**src/rtl/rtc_ctrl_pkg.sv**
```systemverilog
// Shared definitions for the real-time clock controller: state and load-select
// encodings, packed-BCD limits and digit helpers.
package rtc_ctrl_pkg;

    typedef enum logic [1:0] {
        StRun  = 2'b00,
        StSetH = 2'b01,
        StSetM = 2'b10,
        StSetS = 2'b11
    } state_e;

    localparam logic [1:0] LdNone = 2'b00;
    localparam logic [1:0] LdHour = 2'b01;
    localparam logic [1:0] LdMin  = 2'b10;
    localparam logic [1:0] LdSec  = 2'b11;

    localparam logic [7:0] MaxSec    = 8'h59;
    localparam logic [7:0] MaxHour24 = 8'h23;
    localparam logic [7:0] MaxHour12 = 8'h11;

    function automatic logic bcd_valid(input logic [7:0] v);
        return (v[7:4] <= 4'd9) && (v[3:0] <= 4'd9);
    endfunction

    // Plain BCD +1 without wrap; the caller handles the field limit.
    function automatic logic [7:0] bcd_inc(input logic [7:0] v);
        logic [7:0] r;
        if (v[3:0] == 4'd9) begin
            r = {v[7:4] + 4'd1, 4'd0};
        end else begin
            r = {v[7:4], v[3:0] + 4'd1};
        end
        return r;
    endfunction

endpackage

```
**src/rtl/rtc_ctrl_bcd_field.sv**
```systemverilog
// Packed-BCD wrap counter for one time field; wrap flags that the field sits at
// its limit so the parent can chain carries.
module bcd_field
    import rtc_ctrl_pkg::*;
(
    input  logic       clk,
    input  logic       rst_n,
    input  logic       inc,
    input  logic       ld,
    input  logic [7:0] data,
    input  logic [7:0] max,
    output logic [7:0] value,
    output logic       wrap
);

    logic [7:0] value_q;
    logic [7:0] value_d;

    always_comb begin
        value_d = value_q;
        if (ld) begin
            value_d = data;
        end else if (inc) begin
            value_d = (value_q == max) ? 8'h00 : bcd_inc(value_q);
        end
    end

    always_ff @(posedge clk) begin
        if (!rst_n) begin
            value_q <= 8'h00;
        end else begin
            value_q <= value_d;
        end
    end

    assign value = value_q;
    assign wrap  = (value_q == max);

endmodule

```
**src/rtl/rtc_ctrl.sv**
```systemverilog
// Real-time clock controller: hh:mm:ss in packed BCD with a set-mode state
// machine, validated direct loads and a day-carry pulse.
module rtc_ctrl
    import rtc_ctrl_pkg::*;
#(
    parameter int unsigned HOURS = 24
) (
    input  logic       clk,
    input  logic       rst_n,
    input  logic       tick,
    input  logic       mode,
    input  logic       inc,
    input  logic       ld,
    input  logic [1:0] ld_sel,
    input  logic [7:0] data,
    output logic [7:0] hour,
    output logic [7:0] min,
    output logic [7:0] sec,
    output logic [1:0] setting,
    output logic       day_c,
    output logic       err
);

    localparam logic [7:0] HourMax = (HOURS == 12) ? MaxHour12 : MaxHour24;

    state_e     state_q, state_d;
    logic       day_c_q, day_c_d;
    logic       err_q, err_d;

    logic       load_req, load_ok;
    logic [7:0] load_max;
    logic       tick_run, set_inc;
    logic       sec_inc, min_inc, hour_inc;
    logic       sec_wrap, min_wrap, hour_wrap;

    // Any real load request owns the cycle: mode, tick and inc are all dropped,
    // even if the load itself is rejected.
    always_comb begin
        load_req = ld && (ld_sel != LdNone);
        load_max = (ld_sel == LdHour) ? HourMax : MaxSec;
        load_ok  = load_req && bcd_valid(data) && (data <= load_max);
        err_d    = load_req && !load_ok;

        tick_run = !load_req && tick && (state_q == StRun);
        set_inc  = !load_req && !mode && inc;

        sec_inc  = tick_run || (set_inc && state_q == StSetS);
        min_inc  = (tick_run && sec_wrap) || (set_inc && state_q == StSetM);
        hour_inc = (tick_run && sec_wrap && min_wrap) || (set_inc && state_q == StSetH);
        day_c_d  = tick_run && sec_wrap && min_wrap && hour_wrap;
    end

    always_comb begin
        state_d = state_q;
        if (!load_req && mode) begin
            unique case (state_q)
                StRun:   state_d = StSetH;
                StSetH:  state_d = StSetM;
                StSetM:  state_d = StSetS;
                StSetS:  state_d = StRun;
                default: state_d = StRun;
            endcase
        end
    end

    always_ff @(posedge clk) begin
        if (!rst_n) begin
            state_q <= StRun;
            day_c_q <= 1'b0;
            err_q   <= 1'b0;
        end else begin
            state_q <= state_d;
            day_c_q <= day_c_d;
            err_q   <= err_d;
        end
    end

    bcd_field u_sec (
        .clk   (clk),
        .rst_n (rst_n),
        .inc   (sec_inc),
        .ld    (load_ok && ld_sel == LdSec),
        .data  (data),
        .max   (MaxSec),
        .value (sec),
        .wrap  (sec_wrap)
    );

    bcd_field u_min (
        .clk   (clk),
        .rst_n (rst_n),
        .inc   (min_inc),
        .ld    (load_ok && ld_sel == LdMin),
        .data  (data),
        .max   (MaxSec),
        .value (min),
        .wrap  (min_wrap)
    );

    bcd_field u_hour (
        .clk   (clk),
        .rst_n (rst_n),
        .inc   (hour_inc),
        .ld    (load_ok && ld_sel == LdHour),
        .data  (data),
        .max   (HourMax),
        .value (hour),
        .wrap  (hour_wrap)
    );

    assign setting = state_q;
    assign day_c   = day_c_q;
    assign err     = err_q;

endmodule

```
**config.mk**
```make
export PLATFORM = asap7
export DESIGN_NAME = rtc_ctrl
export DESIGN_NICKNAME = d
export VERILOG_FILES = /design/src/rtl/rtc_ctrl_pkg.sv /design/src/rtl/rtc_ctrl_bcd_field.sv /design/src/rtl/rtc_ctrl.sv
export SDC_FILE = /design/constraint.sdc
export NUM_CORES = 1
export LEC_CHECK = 0
export ABC_AREA = 1
export BUFFER_PORTS_ARGS = -buffer_cell BUFx2_ASAP7_75t_R
export CAP_MARGIN = 25
export CORE_MARGIN = 3
export CORE_UTILIZATION = 45
export CORNER = BC
export DETAILED_ROUTE_END_ITERATION = 16
export HOLD_SLACK_MARGIN = 3.0
export PLACE_DENSITY = 0.67
export SKIP_CTS_REPAIR_TIMING = 1
export SLEW_MARGIN = 20
export SYNTH_ARGS = -nofsm -noshare
export SYNTH_HDL_FRONTEND = slang
export SYNTH_SLANG_ARGS = --single-unit
export TNS_END_PERCENT = 50
```
**constraint.sdc**
```tcl
# times in ps, capacitances in fF
create_clock -name clk -period 250 [get_ports clk]
set_clock_uncertainty 10 [all_clocks]
set_input_delay 37.5 -clock clk [delete_from_list [all_inputs] [get_ports clk]]
set_output_delay 37.5 -clock clk [all_outputs]
set_load 5 [all_outputs]
```
**asap7_excerpts/config.mk**
```make
# From asap7/config.mk (excerpt)
# The design's config.mk overrides what is set with ?=.
export DONT_USE_CELLS          = *x1p*_ASAP7* *xp*_ASAP7*
export DONT_USE_CELLS          += SDF* ICG*
export MIN_ROUTING_LAYER       ?= M2
export MIN_CLK_ROUTING_LAYER   ?= M4
export MAX_ROUTING_LAYER       ?= M7
```
**asap7_excerpts/tech.lef**
```lef
# From asap7/lef/asap7_tech_1x_201209.lef (excerpt)
LAYER M1
  TYPE ROUTING ;
  DIRECTION VERTICAL ;
  PITCH 0.036 ;
  WIDTH 0.018 ;
END M1
LAYER M2
  TYPE ROUTING ;
  DIRECTION HORIZONTAL ;
  WIDTH 0.018 ;
  PITCH 0.045 0.036 ;
END M2
LAYER M3
  TYPE ROUTING ;
  DIRECTION VERTICAL ;
  PITCH 0.036 ;
  WIDTH 0.018 ;
END M3
LAYER M4
  TYPE ROUTING ;
  DIRECTION HORIZONTAL ;
  PITCH 0.048 ;
  WIDTH 0.024 ;
END M4
LAYER M5
  TYPE ROUTING ;
  DIRECTION VERTICAL ;
  PITCH 0.048 ;
  WIDTH 0.024 ;
END M5
LAYER M6
  TYPE ROUTING ;
  DIRECTION HORIZONTAL ;
  PITCH 0.064 ;
  WIDTH 0.032 ;
END M6
LAYER M7
  TYPE ROUTING ;
  DIRECTION VERTICAL ;
  PITCH 0.064 ;
  WIDTH 0.032 ;
  TYPE ROUTING ;
  DIRECTION VERTICAL ;
END M7
# From asap7/lef/asap7sc7p5t_28_R_1x_220121a.lef (excerpt)
SITE asap7sc7p5t
  CLASS CORE ;
  SIZE 0.054 BY 0.270 ;
END asap7sc7p5t
```
**asap7_excerpts/setRC.tcl**
```tcl
# From asap7/setRC.tcl (excerpt)
# kohm/um and fF/um, for estimates until the routed wires are extracted.
set_layer_rc -layer M2 -resistance 4.62311E-02 -capacitance 1.84542E-01
set_layer_rc -layer M3 -resistance 3.63251E-02 -capacitance 1.53955E-01
set_layer_rc -layer M4 -resistance 2.03083E-02 -capacitance 1.89434E-01
set_layer_rc -layer M5 -resistance 1.93005E-02 -capacitance 1.71593E-01
set_layer_rc -layer M6 -resistance 1.18619E-02 -capacitance 1.76146E-01
set_layer_rc -layer M7 -resistance 1.25311E-02 -capacitance 1.47030E-01
set_wire_rc -signal -resistance 3.23151E-02 -capacitance 1.73323E-01
set_wire_rc -clock -resistance 5.13971E-02 -capacitance 1.44549E-01
```
**asap7_excerpts/cells.lib**
```liberty
/* An excerpt, not the whole library; the values are those that the flow read. It holds, for a
   selection of cell families, the type with the most instances after synthesis (run 1). Some cells
   of the worst setup path after synthesis (run 1) are included. Some of that path's arcs have their
   delay table, with only the index points near the path's slews and loads. Further tables are
   examples, with their first few index points only. All files have the units and conditions of the
   first. Other cells, attributes and tables are omitted. */
/* asap7/lib/NLDM/asap7sc7p5t_AO_RVT_FF_nldm_211120.lib.gz */
library (asap7sc7p5t_AO_RVT_FF_nldm_211120) {
  delay_model : table_lookup;
  capacitive_load_unit (1,ff);
  leakage_power_unit : "1pW";
  time_unit : "1ps";
  voltage_unit : "1V";
  nom_temperature : 0;
  nom_voltage : 0.77;
  operating_conditions (PVT_0P77V_0C) {
    process : 1;
    temperature : 0;
    voltage : 0.77;
  }
  lu_table_template (delay_template_7x7_x1) {
    variable_1 : input_net_transition;
    variable_2 : total_output_net_capacitance;
  }
  cell (AOI21x1_ASAP7_75t_R) {
    area : 0.11664;
    pin (Y) {
      direction : output;
      function : "(!A1 * !B) + (!A2 * !B)";
      max_capacitance : 23.04;
      timing () {
        related_pin : "A1";
        timing_sense : negative_unate;
        timing_type : combinational;
        cell_fall (delay_template_7x7_x1) {
          index_1 ("10, 20");
          index_2 ("0.36, 0.72, 1.44, 2.88");
          values ( \
            "6.77372, 7.69023, 9.24866, 12.1756", \
            "8.44254, 9.59539, 11.6772, 15.1407" \
          );
        }
      }
    }
    pin (A1) {
      direction : input;
      capacitance : 1.23979;
    }
    pin (A2) {
      direction : input;
      capacitance : 1.08977;
    }
    pin (B) {
      direction : input;
      capacitance : 1.24162;
    }
  }
}
/* asap7/lib/NLDM/asap7sc7p5t_INVBUF_RVT_FF_nldm_220122.lib.gz */
library (asap7sc7p5t_INVBUF_RVT_FF_nldm_211120) {
  lu_table_template (delay_template_7x7_x1) {
    variable_1 : input_net_transition;
    variable_2 : total_output_net_capacitance;
  }
  cell (INVx1_ASAP7_75t_R) {
    area : 0.04374;
    leakage_power () {
      value : 32.6162;
    }
    pin (Y) {
      direction : output;
      function : "!A";
      max_capacitance : 46.08;
    }
    pin (A) {
      direction : input;
      capacitance : 0.683716;
    }
  }
  cell (INVx3_ASAP7_75t_R) {
    area : 0.0729;
    pin (Y) {
      direction : output;
      function : "!A";
      max_capacitance : 92.16;
      timing () {
        related_pin : "A";
        timing_sense : negative_unate;
        timing_type : combinational;
        cell_fall (delay_template_7x7_x1) {
          index_1 ("40, 80, 160");
          index_2 ("5.76, 11.52, 23.04");
          values ( \
            "14.8628, 21.7159, 32.1808", \
            "18.9832, 28.1473, 41.9186", \
            "23.78, 36.1412, 54.7289" \
          );
        }
      }
    }
    pin (A) {
      direction : input;
      capacitance : 1.95945;
    }
  }
}
/* asap7/lib/NLDM/asap7sc7p5t_OA_RVT_FF_nldm_211120.lib.gz */
library (asap7sc7p5t_OA_RVT_FF_nldm_211120) {
  lu_table_template (delay_template_7x7_x1) {
    variable_1 : input_net_transition;
    variable_2 : total_output_net_capacitance;
  }
  cell (OAI21x1_ASAP7_75t_R) {
    area : 0.11664;
    pin (Y) {
      direction : output;
      function : "(!A1 * !A2) + (!B)";
      max_capacitance : 46.08;
      timing () {
        related_pin : "A2";
        timing_sense : negative_unate;
        timing_type : combinational;
        cell_fall (delay_template_7x7_x1) {
          index_1 ("10, 20");
          index_2 ("5.76, 11.52");
          values ( \
            "17.3292, 28.7951", \
            "19.3591, 30.8321" \
          );
        }
      }
    }
    pin (A1) {
      direction : input;
      capacitance : 1.23921;
    }
    pin (A2) {
      direction : input;
      capacitance : 1.07892;
    }
    pin (B) {
      direction : input;
      capacitance : 1.37889;
    }
  }
}
/* asap7/lib/NLDM/asap7sc7p5t_SIMPLE_RVT_FF_nldm_211120.lib.gz */
library (asap7sc7p5t_SIMPLE_RVT_FF_nldm_250407) {
  lu_table_template (delay_template_7x7) {
    variable_1 : input_net_transition;
    variable_2 : total_output_net_capacitance;
  }
  power_lut_template (power_template_7x7) {
    variable_1 : input_transition_time;
    variable_2 : total_output_net_capacitance;
  }
  cell (NAND2x1_ASAP7_75t_R) {
    area : 0.08748;
    cell_leakage_power : 73.0228;
    leakage_power () {
      value : 73.0228;
    }
    pin (Y) {
      direction : output;
      function : "(!A) + (!B)";
      max_capacitance : 46.08;
    }
    pin (A) {
      direction : input;
      capacitance : 1.07898;
    }
    pin (B) {
      direction : input;
      capacitance : 1.08055;
    }
  }
  cell (NAND2x2_ASAP7_75t_R) {
    area : 0.1458;
    pin (Y) {
      direction : output;
      function : "(!A) + (!B)";
      max_capacitance : 92.16;
      timing () {
        related_pin : "B";
        timing_sense : negative_unate;
        timing_type : combinational;
        cell_rise (delay_template_7x7) {
          index_1 ("40, 80, 160");
          index_2 ("2.88, 5.76");
          values ( \
            "17.103, 22.9483", \
            "23.1983, 30.8732", \
            "32.2279, 42.4121" \
          );
        }
      }
    }
    pin (A) {
      direction : input;
      capacitance : 2.09909;
    }
    pin (B) {
      direction : input;
      capacitance : 2.22176;
    }
  }
  cell (NOR2x1_ASAP7_75t_R) {
    area : 0.08748;
    cell_leakage_power : 45.8729;
    leakage_power () {
      value : 45.8729;
    }
    pin (Y) {
      direction : output;
      function : "(!A * !B)";
      max_capacitance : 46.08;
      timing () {
        related_pin : "A";
        timing_sense : negative_unate;
        timing_type : combinational;
        cell_fall (delay_template_7x7) {
          index_1 ("10, 20, 40");
          index_2 ("2.88, 5.76");
          values ( \
            "13.7406, 20.5226", \
            "16.8839, 23.7075", \
            "21.8466, 29.9675" \
          );
        }
      }
      internal_power () {
        related_pin : "B";
        rise_power (power_template_7x7) {
          index_1 ("5, 10");
          index_2 ("0.72, 1.44");
          values ( \
            "0.582777, 0.596245", \
            "0.567803, 0.578972" \
          );
        }
      }
    }
    pin (A) {
      direction : input;
      capacitance : 1.08944;
    }
    pin (B) {
      direction : input;
      capacitance : 1.10419;
    }
  }
}
/* asap7/lib/NLDM/asap7sc7p5t_SEQ_RVT_FF_nldm_220123.lib */
library (asap7sc7p5t_SEQ_RVT_FF_nldm_220123) {
  lu_table_template (delay_template_7x7) {
    variable_1 : input_net_transition;
    variable_2 : total_output_net_capacitance;
  }
  power_lut_template (passive_power_template_7x1) {
    variable_1 : input_transition_time;
  }
  cell (DFFHQNx1_ASAP7_75t_R) {
    area : 0.2916;
    leakage_power () {
      value : 150.698;
    }
    pin (QN) {
      direction : output;
      function : "IQN";
      max_capacitance : 46.08;
      timing () {
        related_pin : "CLK";
        timing_sense : non_unate;
        timing_type : rising_edge;
        cell_rise (delay_template_7x7) {
          index_1 ("5, 10, 20");
          index_2 ("2.88, 5.76, 11.52");
          values ( \
            "42.5329, 51.6495, 67.6078", \
            "44.0722, 53.2093, 69.1807", \
            "46.6707, 55.7888, 71.7458" \
          );
        }
      }
    }
    pin (CLK) {
      direction : input;
      capacitance : 0.52201;
      internal_power () {
        when : "(!D * !QN)";
        fall_power (passive_power_template_7x1) {
          index_1 ("5, 10");
          values ( \
            "0.729938, 0.724046" \
          );
        }
      }
    }
    pin (D) {
      direction : input;
      capacitance : 0.62135;
    }
    ff (IQN,IQNN) {
      clocked_on : "CLK";
      next_state : "!D";
    }
  }
}
```
* Cells and area after synthesis (run 1), for the excerpt's cell types
** Cells by type
- INVx1 :: number 48, area 2.100 sq um
- NOR2x1 :: number 47, area 4.112 sq um
- NAND2x1 :: number 44, area 3.849 sq um
- DFFHQNx1 :: number 28, area 8.165 sq um
- AOI21x1 :: number 28, area 3.266 sq um
- OAI21x1 :: number 19, area 2.216 sq um
- NAND2x2 :: number 4, area 0.583 sq um
- INVx3 :: number 1, area 0.073 sq um
- types not in the excerpt (17) :: number 95, area 11.095 sq um
- all cells :: number 314, area 35.459 sq um

* Cell delays on the worst setup path before layout (run 1)
OpenSTA, ideal clock, no wires.
** Start of the path
- Kind :: flip-flop to flip-flop
- Clock arrival at the launching flip-flop :: 0.0 ps
** Arcs
- DFFHQNx1 :: pins CLK->QN, edge in and out rise->rise, input transition 0.0 ps, fanout 5, load 6.06 fF, cell delay 50.9 ps, arrival at the output 50.9 ps
- INVx3 :: pins A->Y, edge in and out rise->fall, input transition 43.7 ps, fanout 3, load 6.69 fF, cell delay 16.4 ps, arrival at the output 67.3 ps
- NAND2x1 :: pins B->Y, edge in and out fall->rise, input transition 20.5 ps, fanout 1, load 1.05 fF, cell delay 11.4 ps, arrival at the output 78.8 ps
- NOR2x1 :: pins A->Y, edge in and out rise->fall, input transition 14.9 ps, fanout 4, load 4.25 fF, cell delay 18.5 ps, arrival at the output 97.3 ps
- NAND2x1 :: pins B->Y, edge in and out fall->rise, input transition 26.1 ps, fanout 2, load 2.18 fF, cell delay 16.6 ps, arrival at the output 113.9 ps
- OAI21x1 :: pins A2->Y, edge in and out rise->fall, input transition 19.9 ps, fanout 6, load 7.88 fF, cell delay 23.5 ps, arrival at the output 137.4 ps
- NAND2x2 :: pins B->Y, edge in and out fall->rise, input transition 40.2 ps, fanout 5, load 5.44 fF, cell delay 22.4 ps, arrival at the output 159.8 ps
- INVx1 :: pins A->Y, edge in and out rise->fall, input transition 26.5 ps, fanout 3, load 3.42 fF, cell delay 17.1 ps, arrival at the output 176.9 ps
- NAND2x1 :: pins B->Y, edge in and out fall->rise, input transition 22.1 ps, fanout 1, load 1.22 fF, cell delay 12.4 ps, arrival at the output 189.3 ps
- AOI21x1 :: pins A1->Y, edge in and out rise->fall, input transition 13.9 ps, fanout 1, load 1.09 fF, cell delay 9.3 ps, arrival at the output 198.7 ps
- NOR2x1 :: pins A->Y, edge in and out fall->rise, input transition 11.4 ps, fanout 1, load 0.62 fF, cell delay 8.0 ps, arrival at the output 206.7 ps
** At the end point
- Arrival time :: 206.7 ps
- Data required time :: 225.0 ps
- Setup slack :: 18.3 ps

==> results of run 1 <==
layer usage:
| metal | up-vias | GRT usage [%] | wire length, um |
|---|---|---|---|
| M6 | 0 | 0 | 0 |
| M7 | - | 0 | 0 |
| M2 | 1343 | 9.47 | 322 |
| M1 | 1096 | - | - |
| M4 | 21 | 2.01 | 74 |
| M3 | 117 | 7.76 | 341 |
| M5 | 0 | 0.851 | 24 |
critical path: stages, from the launching register on:
cell      delay [ps]
DFFHQNx1          58
INVx2             15
NAND2x1           14
NOR2x1            15
NAND2x1           17
OAI21x1           15
NAND2x2           19
INVx1             18
NAND2x1           13
AOI21x1           10
NOR2x1             8
worst paths after layout:
path	startpoint	depth (start not counted)	endpoint	slack [ps]
worst min-delay path	data[3]	3	u_min.value[3]	4
worst max-delay path	u_sec.value[4]	10	u_min.value[6]	30
worst min register to register	u_sec.value[7]	1	u_sec.value[7]	33
worst max register to register	u_sec.value[4]	10	u_min.value[6]	30
area by class of cell:
| cell class | instances | area [um^2] |
|---|---|---|
| sequential | 28 | 8.16 |
| inverter | 57 | 2.67 |
| timing repair buffer | 52 | 3.91 |
| clock buffer | 3 | 0.219 |
| tap | 62 | 1.81 |
| fill | 454 | 32.7 |
| multi-input combinational | 224 | 24.2 |
Yosys cell counts:
cell type	number
BUFx3	1
INVx1	48
BUFx2	4
INVx2	7
AOI211x1	2
AND3x1	15
DFFHQNx1	28
OR4x1	2
NAND2x1	44
NOR3x1	2
AOI21x1	28
AOI22x1	4
AO21x1	6
NAND3x1	16
OA21x2	10
NAND2x2	4
OAI21x1	19
AND4x1	2
NOR2x1	47
AND2x6	1
AND2x2	7
NOR2x2	4
INVx3	1
XOR2x2	11
INVx4	1
cell families (layout without fill, tap and decap cells):
group,count (synthesis),count (layout),synth area share [%]
compound gates,69,69,22.5
flops,28,28,23.0
simple gates,144,144,41.0
xor+xnor,11,11,4.98
buf+inv,62,112,8.59
power groups by stage:
stage / Combinational (mW) / Clock, mW / Sequential [mW]
floorplan: 0.0646 / 0 / 0.186
global placement: 0.0868 / 0 / 0.186
detailed placement: 0.0870 / 0 / 0.186
CTS: 0.0872 / 0.0721 / 0.180
global route: 0.0911 / 0.0765 / 0.180
finish: 0.0866 / 0.0693 / 0.179
state kept, by name, indices dropped and copies added, names as in the netlist:
signal	count
u_hour.value	8
u_min.value	8
u_sec.value	8
setting	2
day_c	1
err	1
==> impl_metrics.yaml, run 1 <==
run_status:
  status: "finished clean"
sta:
  rsz0062_at_grt: "no"
  layout_setup_ws_ps: 29.7
  drv_slew: 0
  tns_ps: 0
  relSlewSlack_pct: 68.9
  hold_violations: 0
  whs_ps: 4.46
  min_period_ps: 220
  max_freq_mhz: 4540
  tightest_slew_ps: 99.7
  setup_violations: 0
  post-route-period-util_pct: 88.1
cells_and_area:
  diodes: 0
  area_delta_synth_final_pct: 15.7
  fin_area_um2: 41.0
  nets: 382
  fin_cells: 426
  mostFrequentLayoutCells: "48 x INVx1, 47 x NOR2x1, 47 x BUFx2, 44 x NAND2x1"
  utilization_pct: 55.7
  drive_gt1_share_pct: 27.7
  layout_commonest_cell: "INVx1"
clock_network:
  cts_sinks: 28
  clockBufferDepth: 2
  cts_buffers: 3
  cts_tree: "done"
  cts_max_level: 1
  cts-root-buf: "BUFx2"
  clk_latency_ps: 40
  path_clk_slew_ps: 36
synth:
  syn-num-nets: 330
  synth_top_area_share_pct: 23.0
  ys_ff_latch: 28
  synth_top_area_cell: "DFFHQNx1"
  yosysSeqAreaShare_pct: 23.0
  synth_area_leaders: "DFFHQNx1 23%, NOR2x1 12%, NAND2x1 11%"
  synthCells: 314
  avgSynthCellArea_um2: 0.113
  synthesis.area_um2: 35.5
  synth_cell_types: 25
  yosys_warnings: 1
hold_path:
  min_path_type: "input pin to flop"
floorplan:
  dieArea_um2: 221
  io_pins: 44
  core-area_um2: 73.7
  start_util_pct: 48.1
  num_rows: 31
  die_x_um: 14.9
  fp.dieH_um: 14.9
worst_setup_path:
  crit_fanout: 5
  crit_type: "flop to flop"
  end_kind: "flop"
  required_ps: 273
  critPathLaunchType: "flop"
  cp.arrival_ps: 243
pwr:
  clockPowerShare_pct: 20.7
  power_uw: 335
  power.switching_uw: 112
  power_density_nw_per_um2: 8180
  p_sw_share_pct: 33.5
  p_comb_share_pct: 25.8
  power_frac_seq_pct: 53.5
  power.internal_uw: 223
  ir_drop_mv: 3.22
  leakage_nw: 25.8
placed_design:
  port-buffer-count: 43
  pre_cts_ws_ps: 21.1
  placedCellCount: 422
  place_hpwl_um: 652
  dpl_cell_area_um2: 40.7
  place_congestion: 0.535
drt:
  drtPass1Iterations: 2
  drc_errors: 0
  drt-initial-drc-count: 21
  antenna_left: 0
  post_drt_via_cell_ratio: 6.05
  vias: 2577
  avgRoutedWirePerCell_um: 1.79
  routed_wl_um: 763
global_routing:
  grt.total_usage_pct: 4.15
  grt_pass1_vias: 2474
  grt_overflow: 0
  grt_first_pass_wirelength_mm: 1.21
  grt_max_degree: 15
flow_run:
  maxCapViolCount: 0
No activity file was read; power rests on OpenSTA's default activity.
==> inputs of run 2 (changes only) <==
--- a/config.mk
+++ b/config.mk
@@ -11,6 +11,7 @@
 export CORE_MARGIN = 3
 export CORE_UTILIZATION = 45
 export CORNER = BC
+export CTS_BUF_LIST = BUFx4_ASAP7_75t_R
 export DETAILED_ROUTE_END_ITERATION = 16
 export HOLD_SLACK_MARGIN = 3.0
 export PLACE_DENSITY = 0.67
==> run 2 against run 1 <==
Hold slack worse by 0.20 ps. Sequential share of layout area hardly changed. Sequential cell count stayed put. Power is 3.7% higher. Core utilization is 0.12 points higher. Critical path depth stayed put. Largest cell class unchanged. Largest power group unchanged.
==> impl_metrics.yaml, run 2 (synthesis gave the netlist of run 1 again) <==
sta:
  tightest_slew_ps: 99.9
  relSlewSlack_pct: 68.8
  post-route-period-util_pct: 87.5
  setup_violations: 0
  whs_ps: 4.26
  min_period_ps: 219
  drv_slew: 0
  tns_ps: 0
  rsz0062_at_grt: "no"
  max_freq_mhz: 4570
  hold_violations: 0
worst_setup_path:
  critPathLaunchType: "flop"
  crit_fanout: 5
  critPathMaxStageDelay_ps: 55
  end_kind: "flop"
  rr_startpoint: "u_sec.value[4]"
  cp.arrival_ps: 243
  path_buf_inv: 2
  cpMostUsedCell: "NAND2x1"
  required_ps: 275
  crit_chain: "INVx2 > NAND2x1 > NOR2x1 > NAND2x1 > OAI21x1 > NAND2x2 > INVx1 > NAND2x1 > AOI21x1 > NOR2x1"
  worstSetupStartpoint: "u_sec.value[4]"
  cp_top_family: "simple AND/OR/NAND/NOR gates"
  crit_type: "flop to flop"
  cp_slowest_cell: "DFFHQNx1"
placed_design:
  port-buffer-count: 43
  place_hpwl_um: 652
  dpl_cell_area_um2: 40.7
  place_congestion: 0.535
drt:
  drc_errors: 0
  routed_wl_um: 765
  vias: 2593
  drt-initial-drc-count: 23
  post_drt_via_cell_ratio: 6.09
  avgRoutedWirePerCell_um: 1.80
  drtPass1Iterations: 2
  antenna_left: 0
hold_path:
  min_from: "data[1]"
  min_path_type: "input pin to flop"
floorplan:
  core-area_um2: 73.7
  num_rows: 31
  die_x_um: 14.9
  start_util_pct: 48.1
  dieArea_um2: 221
  io_pins: 44
  fp.dieH_um: 14.9
global_routing:
  grt_max_degree: 15
  grt.total_usage_pct: 4.16
  grt_first_pass_wirelength_mm: 1.21
  grt_pass1_vias: 2479
  grt_overflow: 0
pwr:
  power_uw: 348
  ir_drop_mv: 3.00
  power_density_nw_per_um2: 8460
  leakage_nw: 25.9
cells_and_area:
  fin_area_um2: 41.1
  mostFrequentLayoutCells: "48 x INVx1, 47 x NOR2x1, 44 x NAND2x1, 44 x BUFx2"
  area_delta_synth_final_pct: 15.9
  utilization_pct: 55.8
  drive_gt1_share_pct: 27.7
  layout_commonest_cell: "INVx1"
  diodes: 0
  nets: 382
clock_network:
  cts_buffers: 3
  path_clk_slew_ps: 22
  clk_latency_ps: 42
  cts_max_level: 1
  cts_sinks: 28
  cts_tree: "done"
  cts-root-buf: "BUFx4"
  clockBufferDepth: 2
run_status:
  status: "finished clean"
flow_run:
  maxCapViolCount: 0
## run 2: cell types whose count changed in the layout (fill, tap and decap cells not counted)
cell   change
BUFx2      -3
BUFx4      +3
## run 2: layout make-up
| class | instances | area [um^2] |
|---|---|---|
| repair buffers | 52 | 3.91 |
| fillers | 451 | 32.6 |
| inverters | 57 | 2.67 |
| well taps | 62 | 1.81 |
| flip-flops and latches | 28 | 8.16 |
| multi-input cells | 224 | 24.2 |
| clock buffers | 3 | 0.306 |
## run 2: power breakdown
part	switching, mW	internal (mW)	total [mW]
sequential	0.00551	0.174	0.179
clock	0.0526	0.0294	0.0819
combinational	0.0544	0.0323	0.0867
total	0.113	0.235	0.348
## run 2: final timing paths
path / cells after the start / slack (ps) / to
worst max-delay path: 10 / 31 / u_min.value[6]
worst min-delay path: 3 / 4 / u_sec.value[1]
worst min register to register: 1 / 32 / u_sec.value[7]
worst max register to register: 10 / 31 / u_min.value[6]
## run 2: metrics by stage
step                std cells  setup slack (ps)
detailed placement        422              21.1
finish                    426              31.3
global route              426              20.5
CTS                       425              31.3
floorplan                 314              18.3
global placement          422              23.3
## run 2: layer usage
metal / wire (um) / global-route usage [%] / up-vias
M7: 0 / 0 / -
M6: 0 / 0 / 0
M5: 25 / 0.958 / 0
M4: 72 / 2.01 / 23
M3: 343 / 7.75 / 117
M2: 325 / 9.43 / 1357
M1: - / - / 1096
## run 2: worst min-delay path, cell delays in order
cell and delay [ps]:
BUFx2 14, AOI21x1 10, AOI21x1 7
==> inputs of run 3 (changes only) <==
--- a/config.mk
+++ b/config.mk
@@ -6,6 +6,7 @@
 export NUM_CORES = 1
 export LEC_CHECK = 0
 export ABC_AREA = 1
+export ABC_CLOCK_PERIOD_IN_PS = 210
 export BUFFER_PORTS_ARGS = -buffer_cell BUFx2_ASAP7_75t_R
 export CAP_MARGIN = 25
 export CORE_MARGIN = 3
==> constraint.sdc (replaced) <==
# times in ps, capacitances in fF
create_clock -name clk -period 210 [get_ports clk]
set_clock_uncertainty 10 [all_clocks]
set_input_delay 31.5 -clock clk [delete_from_list [all_inputs] [get_ports clk]]
set_output_delay 31.5 -clock clk [all_outputs]
set_load 1 [all_outputs]
==> run 3 against run 2 <==
Non-clock buffer count grew 24. Sequential power grew 19%. Routed wire length grew 2.0%. Final cell count grew 5.9%. Highest routed layer unchanged. Clock power grew 25%. Power grew 21%. Combinational power grew 21%. Register-to-register slack lost 20 ps. Via count grew 2.3%. Fmax grew 10%. Core utilization grew 3.2 points.
==> impl_metrics.yaml, run 3 (synthesis gave the netlist of run 1 again) <==
worst_setup_path:
  required_ps: 235
  worstSetupStartpoint: "setting[0]"
  r2r_cells: 8
  end_kind: "flop"
  crit-reg2reg-capture: "u_min.value[2]"
  crit_type: "flop to flop"
  r2r_slack_ps: 11
  rr_startpoint: "setting[0]"
  critPathLaunchType: "flop"
  cp-endpoint: "u_min.value[2]"
  crit_fanout: 5
  cp.arrival_ps: 224
sta:
  hold_violations: 0
  drv_slew: 0
  min_period_ps: 199
  rsz0062_at_grt: "no"
  max_freq_mhz: 5030
  relSlewSlack_pct: 72.9
  tightest_slew_ps: 86.6
  setup_violations: 0
  layout_setup_ws_ps: 11.2
  post-route-period-util_pct: 94.7
  whs_ps: 4.68
placed_design:
  port-buffer-count: 43
  place_hpwl_um: 681
  pre_cts_ws_ps: 2.31
  dpl_cell_area_um2: 42.9
  place_congestion: 0.530
floorplan:
  start_util_pct: 48.1
  num_rows: 31
  dieArea_um2: 221
  die_x_um: 14.9
  fp.dieH_um: 14.9
  core-area_um2: 73.7
  io_pins: 44
cells_and_area:
  diodes: 0
  area_delta_synth_final_pct: 22.5
  utilization_pct: 59.0
  fin_area_um2: 43.4
  drive_gt1_share_pct: 33.2
  n_fill_cell: 435
  nets: 406
  mostFrequentLayoutCells: "47 x INVx1, 47 x NOR2x1, 46 x BUFx2, 44 x NAND2x1, 28 x AOI21x1"
drt:
  vias: 2653
  avgRoutedWirePerCell_um: 1.73
  drtPass1Iterations: 3
  antenna_left: 0
  drc_errors: 0
  routed_wl_um: 780
  drt-initial-drc-count: 38
  post_drt_via_cell_ratio: 5.88
clock_network:
  path_clk_slew_ps: 24
  cts_tree: "done"
  cts_max_level: 1
  clockBufferDepth: 2
  clk_latency_ps: 42
  cts-root-buf: "BUFx4"
  cts_sinks: 28
  cts_buffers: 3
hold_path:
  min_delay_path_depth: 3
  min_path_type: "input pin to flop"
pwr:
  power_uw: 420
  power_density_nw_per_um2: 9660
  leakage_nw: 28.9
  ir_drop_mv: 3.23
global_routing:
  grt_pass1_vias: 2610
  grt.total_usage_pct: 4.16
  grt_first_pass_wirelength_mm: 1.22
  grt_overflow: 0
  grt_max_degree: 16
run_status:
  status: "finished clean"
flow_run:
  maxCapViolCount: 0
==> run 3: cell types whose count changed in the layout (fill, tap and decap cells not counted), sizes merged <==
cell,delta
BUF,+24
INV,+1
==> run 3: worst max-delay path, stage by stage, from the launching register on <==
cell      delay [ps]
DFFHQNx1          53
NAND3x1           22
INVx1             10
NAND2x1           16
OAI21x1           15
BUFx3             22
NAND3x1           11
XOR2x2            22
AOI21x1            8
==> run 3: stage by stage <==
stage,TNS [ps],cells
CTS,0,448
global route,0,451
finish,0,451
floorplan,-13.1,314
global placement,0,444
detailed placement,0,444
==> run 3: worst min path at each step <==
stage,startpoint,to
after floorplan,data[3],u_min.value[3]
after global placement,u_sec.value[7],u_sec.value[7]
after detailed placement,u_sec.value[7],u_sec.value[7]
after CTS,data[1],u_sec.value[1]
after global routing,mode,setting[0]
final,mode,setting[0]
==> run 3: area by class of cell <==
type / count / area, um^2 / share of cell area (%)
timing repair buffer: 76 / 6.15 / 14.2
inverter: 57 / 2.68 / 6.17
clock inverter: 1 / 0.0583 / 0.134
multi-input combinational: 224 / 24.2 / 55.8
clock buffer: 3 / 0.306 / 0.705
tap: 62 / 1.81 / 4.16
sequential: 28 / 8.19 / 18.9
==> run 3: power by group <==
group          internal (mW)  switching [mW]
logic                 0.0448          0.0599
clock network         0.0365          0.0655
registers              0.207         0.00610
total                  0.288           0.131
==> run 3: metal layers <==
layer  vias to the layer above  global-route usage, %  routed length (um)
M7                           -                      0                   0
M6                           0                      0                   0
M5                           0                   1.72                  45
M4                          34                   1.36                  44
M3                          78                   8.80                 388
M2                        1396                   8.16                 301
M1                        1145                      -                   -
